==> src/rtl/ctrl_pkg.sv <==
// -----------------------------------------------------------------------------
// ctrl_pkg
// Shared definitions for the burst read/write flow controller:
//   - state encoding of the controller FSM (3-bit)
//   - default values for the controller parameters
// -----------------------------------------------------------------------------
package ctrl_pkg;

  localparam int STATE_W = 3;

  typedef logic [STATE_W-1:0] state_t;

  localparam state_t IDLE     = 3'd0;
  localparam state_t WR       = 3'd1;
  localparam state_t RD_ACC   = 3'd2;
  localparam state_t RD_LOAD  = 3'd3;
  localparam state_t RD_WAIT  = 3'd4;
  localparam state_t DIR_LOAD = 3'd5;
  localparam state_t DIR_WAIT = 3'd6;

  localparam int ADDR_W_DEFAULT = 4;
  localparam int LEN_W_DEFAULT  = 3;
  localparam int TO_W_DEFAULT   = 8;

endpackage

==> src/rtl/ctrl_ptr_unit.sv <==
// -----------------------------------------------------------------------------
// ctrl_ptr_unit
// Circular result-memory bookkeeping: write pointer, read pointer and
// occupancy count, with full/empty decode.
//   clk, reset     : clock, asynchronous active-high reset
//   inc_wr         : one word written (advance wr_ptr, count + 1)
//   inc_rd         : one word consumed (advance rd_ptr, count - 1)
//   wr_ptr, rd_ptr : ADDR_W-bit pointers, wrap modulo 2^ADDR_W
//   count          : ADDR_W+1 bits, 0 .. 2^ADDR_W
//   full, empty    : count == 2^ADDR_W / count == 0
// The controller never raises both strobes in the same cycle.
// -----------------------------------------------------------------------------
module ctrl_ptr_unit
  import ctrl_pkg::*;
#(
  parameter int ADDR_W = ADDR_W_DEFAULT
) (
  input  logic              clk,
  input  logic              reset,
  input  logic              inc_wr,
  input  logic              inc_rd,
  output logic [ADDR_W-1:0] wr_ptr,
  output logic [ADDR_W-1:0] rd_ptr,
  output logic [ADDR_W:0]   count,
  output logic              full,
  output logic              empty
);

  localparam logic [ADDR_W:0] DEPTH = {1'b1, {ADDR_W{1'b0}}};

  // NOTE: sequential state uses non-blocking assignments so every flop
  // samples the pre-edge values, independent of statement order.
  always_ff @(posedge clk or posedge reset) begin
    if (reset) begin
      wr_ptr <= '0;
      rd_ptr <= '0;
      count  <= '0;
    end else if (inc_wr) begin
      wr_ptr <= wr_ptr + ADDR_W'(1);
      count  <= count + (ADDR_W+1)'(1);
    end else if (inc_rd) begin
      rd_ptr <= rd_ptr + ADDR_W'(1);
      count  <= count - (ADDR_W+1)'(1);
    end
  end

  assign full  = (count == DEPTH);
  assign empty = (count == '0);

endmodule

==> src/rtl/control_rw_burst.sv <==
// -----------------------------------------------------------------------------
// control_rw_burst
// Flow controller for the calculator result path.
//   mode 1: write the current result into a circular result memory, or read
//           back a burst of words, each serialised through the parallel-load
//           transmitter.
//   mode 0: transmit the current result directly.
// Ports:
//   clk, reset           : clock, asynchronous active-high reset
//   valid_cmd, rw, mode  : command strobe (sampled in IDLE), direction, mode
//   active               : calculator enable; low aborts any operation
//   burst_len [LEN_W]    : words to read, 0 = all stored words
//   tx_done              : transmitter idle flag (1 = idle)
//   ac_mem, rw_mem       : memory access enable / direction (1 = write)
//   mem_addr [ADDR_W]    : wr_ptr in WR, rd_ptr otherwise
//   p_load, tx_dat       : parallel load / start transmission
//   busy                 : high in every non-IDLE state
//   mem_full, mem_empty  : occupancy decode
//   cmd_err              : one-cycle pulse on a rejected or aborted command
// Build option:
//   CTRL_TIMEOUT_EN      : adds a TO_W-bit watchdog on the transmitter waits;
//                          when undefined the controller waits indefinitely
//                          and TO_W has no effect.
// -----------------------------------------------------------------------------
module control_rw_burst
  import ctrl_pkg::*;
#(
  parameter int ADDR_W = ADDR_W_DEFAULT,
  parameter int LEN_W  = LEN_W_DEFAULT,
  parameter int TO_W   = TO_W_DEFAULT
) (
  input  logic              clk,
  input  logic              reset,
  input  logic              valid_cmd,
  input  logic              rw,
  input  logic              active,
  input  logic              mode,
  input  logic [LEN_W-1:0]  burst_len,
  input  logic              tx_done,
  output logic              ac_mem,
  output logic              rw_mem,
  output logic [ADDR_W-1:0] mem_addr,
  output logic              p_load,
  output logic              tx_dat,
  output logic              busy,
  output logic              mem_full,
  output logic              mem_empty,
  output logic              cmd_err
);

  localparam int CNT_W = ADDR_W + 1;

  state_t             state, state_nxt;
  logic [ADDR_W-1:0]  wr_ptr, rd_ptr;
  logic [CNT_W-1:0]   count;
  logic [CNT_W-1:0]   remaining, remaining_nxt;
  logic [CNT_W-1:0]   req_len;
  logic               full, empty;
  logic               seen_busy, seen_busy_nxt;
  logic               err_nxt;
  logic               in_wait;
  logic               exp_mode;
  logic               abort;
  logic               wd_expired;

  ctrl_ptr_unit #(.ADDR_W(ADDR_W)) u_ptr (
    .clk    (clk),
    .reset  (reset),
    .inc_wr (state == WR),
    .inc_rd (state == RD_ACC),
    .wr_ptr (wr_ptr),
    .rd_ptr (rd_ptr),
    .count  (count),
    .full   (full),
    .empty  (empty)
  );

  assign in_wait  = (state == RD_WAIT) || (state == DIR_WAIT);
  // Each non-IDLE state belongs to one mode; a mode flip mid-operation aborts.
  assign exp_mode = !((state == DIR_LOAD) || (state == DIR_WAIT));
  assign abort    = (state != IDLE) && (!active || (mode != exp_mode));

  // Words to read: all stored words when burst_len is 0 or asks for more.
  always_comb begin
    if ((burst_len == '0) || (int'(burst_len) > int'(count)))
      req_len = count;
    else
      req_len = CNT_W'(burst_len);
  end

`ifdef CTRL_TIMEOUT_EN
  localparam logic [TO_W-1:0] WD_PRE_TERM = ~TO_W'(1);

  logic [TO_W-1:0] wd_cnt;

  // Cleared in the LOAD state that always precedes a wait, so it starts from
  // zero on every entry to RD_WAIT / DIR_WAIT.
  always_ff @(posedge clk or posedge reset) begin
    if (reset)
      wd_cnt <= '0;
    else if ((state == RD_LOAD) || (state == DIR_LOAD))
      wd_cnt <= '0;
    else if (in_wait)
      wd_cnt <= wd_cnt + TO_W'(1);
  end

  // Leave on the cycle whose increment reaches the terminal count.
  assign wd_expired = in_wait && (wd_cnt == WD_PRE_TERM);
`else
  assign wd_expired = 1'b0;
`endif

  // State register.
  always_ff @(posedge clk or posedge reset) begin
    if (reset) state <= IDLE;
    else       state <= state_nxt;
  end

  // Next-state logic, including the remaining/seen_busy/error updates.
  // NOTE: every signal gets a default before the case so no path leaves it
  // unassigned, which would otherwise infer a latch.
  always_comb begin
    state_nxt     = state;
    remaining_nxt = remaining;
    seen_busy_nxt = seen_busy;
    err_nxt       = 1'b0;
    case (state)
      IDLE: begin
        if (valid_cmd && active) begin
          if (mode) begin
            if (rw) begin
              if (full) err_nxt   = 1'b1;
              else      state_nxt = WR;
            end else if (empty) begin
              err_nxt = 1'b1;
            end else if (tx_done) begin
              state_nxt     = RD_ACC;
              remaining_nxt = req_len;
            end
          end else if (tx_done) begin
            state_nxt = DIR_LOAD;
          end
        end
      end
      WR: state_nxt = IDLE;
      RD_ACC: begin
        remaining_nxt = remaining - CNT_W'(1);
        state_nxt     = RD_LOAD;
      end
      RD_LOAD, DIR_LOAD: begin
        seen_busy_nxt = 1'b0;
        state_nxt     = (state == RD_LOAD) ? RD_WAIT : DIR_WAIT;
      end
      RD_WAIT, DIR_WAIT: begin
        if (!tx_done) seen_busy_nxt = 1'b1;
        // A tx_done that never dropped since the load is stale: keep waiting.
        if (seen_busy && tx_done) begin
          state_nxt = ((state == RD_WAIT) && (remaining != '0)) ? RD_ACC : IDLE;
        end else if (wd_expired) begin
          state_nxt     = IDLE;
          err_nxt       = 1'b1;
          remaining_nxt = '0;
        end
      end
      default: state_nxt = IDLE;
    endcase
    // Consumed words stay consumed: pointers are not touched here.
    if (abort) begin
      state_nxt     = IDLE;
      err_nxt       = 1'b1;
      remaining_nxt = '0;
    end
  end

  always_ff @(posedge clk or posedge reset) begin
    if (reset) begin
      remaining <= '0;
      seen_busy <= 1'b0;
      cmd_err   <= 1'b0;
    end else begin
      remaining <= remaining_nxt;
      seen_busy <= seen_busy_nxt;
      cmd_err   <= err_nxt;
    end
  end

  // Moore output decode.
  always_comb begin
    ac_mem   = 1'b0;
    rw_mem   = 1'b0;
    p_load   = 1'b0;
    tx_dat   = 1'b0;
    busy     = (state != IDLE);
    mem_addr = rd_ptr;
    case (state)
      WR: begin
        ac_mem   = 1'b1;
        rw_mem   = 1'b1;
        mem_addr = wr_ptr;
      end
      RD_ACC: ac_mem = 1'b1;
      RD_LOAD, DIR_LOAD: begin
        p_load = 1'b1;
        tx_dat = 1'b1;
      end
      default: ;
    endcase
  end

  assign mem_full  = full;
  assign mem_empty = empty;

endmodule

==> config.mk <==
export PLATFORM = asap7
export DESIGN_NAME = control_rw_burst
export DESIGN_NICKNAME = d
export VERILOG_FILES = /design/src/rtl/ctrl_pkg.sv /design/src/rtl/ctrl_ptr_unit.sv /design/src/rtl/control_rw_burst.sv
export SDC_FILE = /design/constraint.sdc
export NUM_CORES = 1
export LEC_CHECK = 0
export BUFFER_PORTS_ARGS = -buffer_cell BUFx2_ASAP7_75t_R
export CAP_MARGIN = 10
export CORE_AREA = 1 1 10.6 11.7
export CORNER = TC
export CTS_BUF_LIST = BUFx16f_ASAP7_75t_R
export DETAILED_ROUTE_END_ITERATION = 7
export DIE_AREA = 0 0 11.6 12.7
export SKIP_LAST_GASP = 1
export SLEW_MARGIN = 20
export SYNTH_ARGS = -nofsm -noshare
export SYNTH_HDL_FRONTEND = slang
export SYNTH_HIERARCHICAL = 1
export SYNTH_MINIMUM_KEEP_SIZE = 0
export SYNTH_SLANG_ARGS = --single-unit
==> constraint.sdc <==
# times in ps, capacitances in fF
create_clock -name clk -period 370 [get_ports clk]
set_clock_uncertainty 20 [all_clocks]
set_input_delay 0 -clock clk [delete_from_list [all_inputs] [get_ports clk]]
set_output_delay 0 -clock clk [all_outputs]
set_load 1 [all_outputs]
==> results.sh, run 1 <==
export IMPL_reg2reg_slack_ps=47
export IMPL_critPathLaunchType="flop"
export IMPL_final_net_count=248
export IMPL_drv_slew=0
export IMPL_area_delta_synth_final_pct=25.3
export IMPL_arrival_ps=322
export IMPL_start_util=0.242
export IMPL_synthSimpleGateAreaFrac=0.224
export IMPL_setup_ws_ps=47.5
export IMPL_post_place_ws_ps=48.4
export IMPL_grt_remaining_overflow=0
export IMPL_power_density_nw_per_um2=17400
export IMPL_seq_area_frac_synth=0.358
export IMPL_die_w_um=11.6
export IMPL_path_class="flop to flop"
export IMPL_synthCells=182
export IMPL_rsz0062_at_grt="no"
export IMPL_period_share=0.872
export IMPL_yosys_area_top_type_share=0.358
export IMPL_cp_max_fo=4
export IMPL_clock_fmax_ghz=3.10
export IMPL_grt_pass1_wl_um=798
export IMPL_cts_buffers=3
export IMPL_synthArstFlopShare=1.00
export IMPL_drtAntennaViolNets=0
export IMPL_tns_ps=0
export IMPL_cp_common_cell="AO21x1"
export IMPL_routed_wl_um=471
export IMPL_maxCapViolations=0
export IMPL_synth_xor_area_frac=0.110
export IMPL_worst_pin_slew_ps=113
export IMPL_crit_family="compound AO/OA/AOI/OAI gates"
export IMPL_coreArea_um2=101
export IMPL_cp_num_buf_inv=1
export IMPL_drt_vias_per_instance=5.51
export IMPL_final_common_cell="BUFx2"
export IMPL_synth_adder_area_share=0.0138
export IMPL_rows=39
export IMPL_hold_viol_final=0
export IMPL_drc_errors=0
export IMPL_antenna_cells_inserted=0
export IMPL_critPathRequiredTime_ps=369
export IMPL_clk_latency_ps=37
export IMPL_vias=1729
export IMPL_die_h_um=12.7
export IMPL_worst_path_largest_cell_delay_ps=60
export IMPL_yosysWarnings=33
export IMPL_synth_avg_cell_area_um2=0.134
export IMPL_ys_ff_latch=23
export IMPL_wire_per_inst_um=1.50
export IMPL_first_iter_violations=67
export IMPL_crit_chain="INVx1 > AND5x1 > AND2x2 > AO21x1 > AO21x1 > AO22x1 > AO221x1 > OA211x2"
export IMPL_setup_violations_final=0
export IMPL_portBuffers=21
export IMPL_synth_comb_area_leader="simple AND/OR/NAND/NOR gates"
export IMPL_min_period_ps=323
export IMPL_cts_clk_slew_worst_paths_ps=12
export IMPL_layout_common_cells="BUFx2 (29), INVx1 (28), DFFASRHQNx1 (23), TIEHIx1 (23), AO21x1 (17)"
export IMPL_grt_pass1_vias=1677
export IMPL_synth_flop_cell="DFFASRHQNx1"
export IMPL_cts_tree="built"
export IMPL_syn_area_um2=24.3
export IMPL_synth_compound_area_frac=0.195
export IMPL_first_pass_iters=3
export IMPL_gp_congestion=0.531
export IMPL_min_path_type="input port to flop"
export IMPL_dieArea_um2=147
export IMPL_ir_worst_vdd_mv=4.08
export IMPL_cp_end_kind="flop"
export IMPL_slew_headroom=0.648
export IMPL_cts_root_buf="BUFx16f"
export IMPL_slowest_stage="DFFASRHQNx1"
export IMPL_io_pins=22
export IMPL_synth_cell_types=40
export IMPL_yosys_area_top_type="DFFASRHQNx1"
export IMPL_dpl_hpwl_um=373
export IMPL_p_leak_nw=21.1
export IMPL_status="complete, no violations"
export IMPL_cts_max_level=1
export IMPL_grt_max_degree=14
export IMPL_clock_sinks=23
export IMPL_drive_gt1_frac=0.369
export IMPL_clk_path_buf_depth=2
export IMPL_track_usage=0.0412
export IMPL_yosys_top_cells_area="DFFASRHQNx1 (36%), AO21x1 (6.1%), XNOR2x2 (5.3%)"
## tightest hold or removal path, cell delays in order
cell and delay [ps]:
BUFx2 19, OA33x2 22, AOI21x1 7, OA21x2 23
## synth_stat cells, types with 2 or more instances
cell,instances
OA211x2,3
OR2x2,8
DFFASRHQNx1,23
OA21x2,7
NOR2x1,5
AO32x1,2
INVx1,29
AND5x1,4
AND4x1,2
OR4x1,2
TIEHIx1,2
XNOR2x2,8
OAI21x1,2
OR3x1,4
INVx2,7
AO22x1,6
XNOR2x1,6
NAND2x1,6
BUFx2,2
AO21x1,17
AND2x2,7
AO221x1,3
AND3x1,10
## worst paths after layout
| path | from | endpoint | cells past startpoint |
|---|---|---|---|
| max reg2reg | u_ptr/count[4]$_DFFE_PP0P_ | state[2]$_DFFE_PP0P_ | 8 |
| max | u_ptr/count[4]$_DFFE_PP0P_ | state[2]$_DFFE_PP0P_ | 8 |
| min reg2reg | u_ptr/wr_ptr[3]$_DFFE_PP0P_ | u_ptr/wr_ptr[3]$_DFFE_PP0P_ | 1 |
| min | rw | state[1]$_DFFE_PP0P_ | 4 |
| max in group asynchronous | reset | remaining[3]$_DFFE_PP0P_ | 6 |
| min in group asynchronous | reset | state[2]$_DFFE_PP0P_ | 5 |
## layout make-up
| class | count | area, um^2 |
|---|---|---|
| clock buffers | 3 | 0.962 |
| flip-flops and latches | 23 | 8.72 |
| multi-input cells | 116 | 13.2 |
| fillers | 502 | 70.2 |
| tie cells | 23 | 1.01 |
| repair buffers | 33 | 2.46 |
| inverters | 37 | 1.79 |
| clock inverters | 1 | 0.0583 |
| well taps | 78 | 2.27 |
## flip-flops by register name, summed over array words and instances, names as in the netlist
signal	flops
seen_busy	1
u_ptr/count	5
u_ptr/rd_ptr	4
cmd_err	1
u_ptr/wr_ptr	4
state	3
remaining	5
## what timing repair did
action,CTS,global route
endpoints found under the hold margin,26,0
setup buffers,0,0
endpoints found under the setup margin,0,0
resized for setup,0,0
hold buffers,8,0
## per-stage QoR
| step | area (um^2) | utilization | total power, W | instances | hold slack [ps] |
|---|---|---|---|---|---|
| 2_1_floorplan | 25.3 | - | 0.000402 | 203 | -20.4 |
| 3_3_place_gp | 28.9 | 0.287 | 0.000446 | 302 | 6.42 |
| 3_5_place_dp | 28.9 | 0.287 | 0.000447 | 302 | 6.85 |
| 4_1_cts | 30.5 | 0.303 | 0.000535 | 314 | 0.270 |
| 5_1_grt | 30.5 | 0.303 | 0.000555 | 314 | 2.34 |
| 6_report | 30.5 | 0.303 | 0.000532 | 314 | 2.22 |
## cell families after synthesis
kind of cell / after synthesis
adders and majority gates: 2
other: 2
and+or+nand+nor: 54
xor gates and xnor gates: 16
DFF: 23
buffers and inverters: 41
AOI/OAI and AO/OA: 44
## per-layer routing
layer / global-route usage / routed length (um)
M4: 0.0100 / 28
M3: 0.0840 / 239
M6: 0 / 0
M7: 0 / 0
M2: 0.0914 / 185
M5: 0.0155 / 16
## where the power goes
part           internal (W)  total [W]  switching (W)
logic              0.000156   0.000296       0.000139
clock network     0.0000569  0.0000863      0.0000293
registers          0.000117   0.000150      0.0000328
(Power assumes the default switching activity.)
==> run 2: changes to the inputs <==
--- a/config.mk
+++ b/config.mk
@@ -12,6 +12,7 @@
 export CTS_BUF_LIST = BUFx16f_ASAP7_75t_R
 export DETAILED_ROUTE_END_ITERATION = 7
 export DIE_AREA = 0 0 11.6 12.7
+export PLACE_DENSITY_LB_ADDON = 0.08
 export SKIP_LAST_GASP = 1
 export SLEW_MARGIN = 20
 export SYNTH_ARGS = -nofsm -noshare
==> results.sh, run 2 (same netlist as run 1, synthesis figures left out) <==
export IMPL_arrival_ps=324
export IMPL_drv_slew=0
export IMPL_die_h_um=12.7
export IMPL_hold_ws_ps=1.78
export IMPL_final_common_cell="BUFx2"
export IMPL_rsz0062_at_grt="no"
export IMPL_drt_vias_per_instance=5.62
export IMPL_track_usage=0.0440
export IMPL_path_class="flop to flop"
export IMPL_drive_gt1_frac=0.366
export IMPL_die_w_um=11.6
export IMPL_portBuffers=21
export IMPL_drtAntennaViolNets=0
export IMPL_multi_input_area_um2=13.2
export IMPL_grt_pass1_wl_um=843
export IMPL_setup_violations_final=0
export IMPL_gp_congestion=0.509
export IMPL_p_leak_nw=21.0
export IMPL_layout_common_cells="BUFx2 (29), INVx1 (28), DFFASRHQNx1 (23), TIEHIx1 (23), AO21x1 (17)"
export IMPL_first_pass_iters=2
export IMPL_crit_family="simple AND/OR/NAND/NOR gates"
export IMPL_clk_path_buf_depth=2
export IMPL_fillers=566
export IMPL_first_iter_violations=42
export IMPL_power_density_nw_per_um2=17500
export IMPL_maxCapViolations=0
export IMPL_hold_viol_final=0
export IMPL_status="complete, no violations"
export IMPL_postCtsSetupRepairBufs=0
export IMPL_drc_errors=0
export IMPL_cts_tree="built"
export IMPL_tns_ps=0
export IMPL_critPathRequiredTime_ps=368
export IMPL_cts_buffers=3
export IMPL_clock_sinks=23
export IMPL_start_util=0.242
export IMPL_clock_fmax_ghz=3.07
export IMPL_grt_pass1_vias=1721
export IMPL_dpl_hpwl_um=402
export IMPL_worst_pin_slew_ps=117
export IMPL_grt_max_degree=14
export IMPL_register_area_um2=8.72
export IMPL_area_delta_synth_final_pct=24.9
export IMPL_cp_end_kind="flop"
export IMPL_cp_common_cell="INVx1"
export IMPL_cp_max_fo=10
export IMPL_cts_root_buf="BUFx16f"
export IMPL_final_net_count=247
export IMPL_cts_resized=0
export IMPL_routed_wl_um=514
export IMPL_wire_per_inst_um=1.64
export IMPL_grt_remaining_overflow=0
export IMPL_cts_clk_slew_worst_paths_ps=12
export IMPL_clk_latency_ps=37
export IMPL_vias=1758
export IMPL_slew_headroom=0.633
export IMPL_crit_chain="INVx1 > NAND2x1 > INVx3 > FAx1 > INVx1 > OR4x1 > OA21x2 > XNOR2x1"
export IMPL_cp_num_buf_inv=3
export IMPL_cts_max_level=1
export IMPL_coreArea_um2=101
export IMPL_dieArea_um2=147
export IMPL_totalPowerFinal_w=0.000532
export IMPL_final_area_um2=30.4
export IMPL_critPathLaunchType="flop"
export IMPL_ir_worst_vdd_mv=3.25
export IMPL_period_share=0.880
export IMPL_min_period_ps=325
export IMPL_io_pins=22
export IMPL_worst_path_largest_cell_delay_ps=58
export IMPL_slowest_stage="DFFASRHQNx1"
export IMPL_min_path_type="input port to flop"
export IMPL_largest_registers="remaining: 5 flops, u_ptr/count: 5 flops"
export IMPL_final_util=0.302
export IMPL_ctsHoldBuffers=8
export IMPL_rows=39
export IMPL_antenna_cells_inserted=0
export IMPL_placed_cell_area_um2=28.8
==> run 2: cell count changes in the layout (fill, tap and decap cells not counted) <==
cell / previous run / this run
BUFx3: 4 / 3
==> run 2: per-stage QoR <==
| stage | cells | setup slack [ps] |
|---|---|---|
| after floorplan | 203 | 4.61 |
| after global placement | 301 | 43.1 |
| after detailed placement | 301 | 39.7 |
| after CTS | 313 | 43.3 |
| after global routing | 313 | 28.0 |
| final | 313 | 44.5 |
==> run 2: routing by layer <==
layer / part of all wire / vias up / global-route usage / wire length [um]
M2: 0.43 / 1004 / 0.0978 / 219
M7: 0 / - / 0 / 0
M1: - / 685 / - / -
M6: 0 / 0 / 0 / 0
M5: 0.027 / 0 / 0.0122 / 14
M3: 0.51 / 50 / 0.0926 / 261
M4: 0.035 / 19 / 0.0111 / 18
==> run 2: path summary, 6_finish.rpt <==
path	start	endpoint	slack [ps]	cells after the start
min reg2reg	u_ptr/wr_ptr[3]$_DFFE_PP0P_	u_ptr/wr_ptr[3]$_DFFE_PP0P_	39	1
min	rw	state[1]$_DFFE_PP0P_	2	4
max in group asynchronous	reset	state[0]$_DFFE_PP0P_	262	6
max	state[0]$_DFFE_PP0P_	u_ptr/count[4]$_DFFE_PP0P_	45	8
min in group asynchronous	reset	remaining[4]$_DFFE_PP0P_	10	5
max reg2reg	state[0]$_DFFE_PP0P_	u_ptr/count[4]$_DFFE_PP0P_	45	8
==> run 2: worst min-delay path, stage by stage <==
cell and delay (ps):
BUFx2 19, OA33x2 23, AOI21x1 7, OA21x2 22
==> run 2: where the power goes <==
group	switching, W	internal (W)	leakage [nW]
combinational	0.000141	0.000155	15.6
sequential	0.0000327	0.000117	3.80
clock	0.0000295	0.0000569	1.59
total	0.000203	0.000329	21.0
==> run 2: cell type report <==
type | instances | area share
repair buffers | 32 | 0.0782
inverters | 37 | 0.0590
well taps | 78 | 0.0748
multi-input cells | 116 | 0.435
clock inverters | 1 | 0.00192
clock buffers | 3 | 0.0317
flip-flops and latches | 23 | 0.287
tie cells | 23 | 0.0331
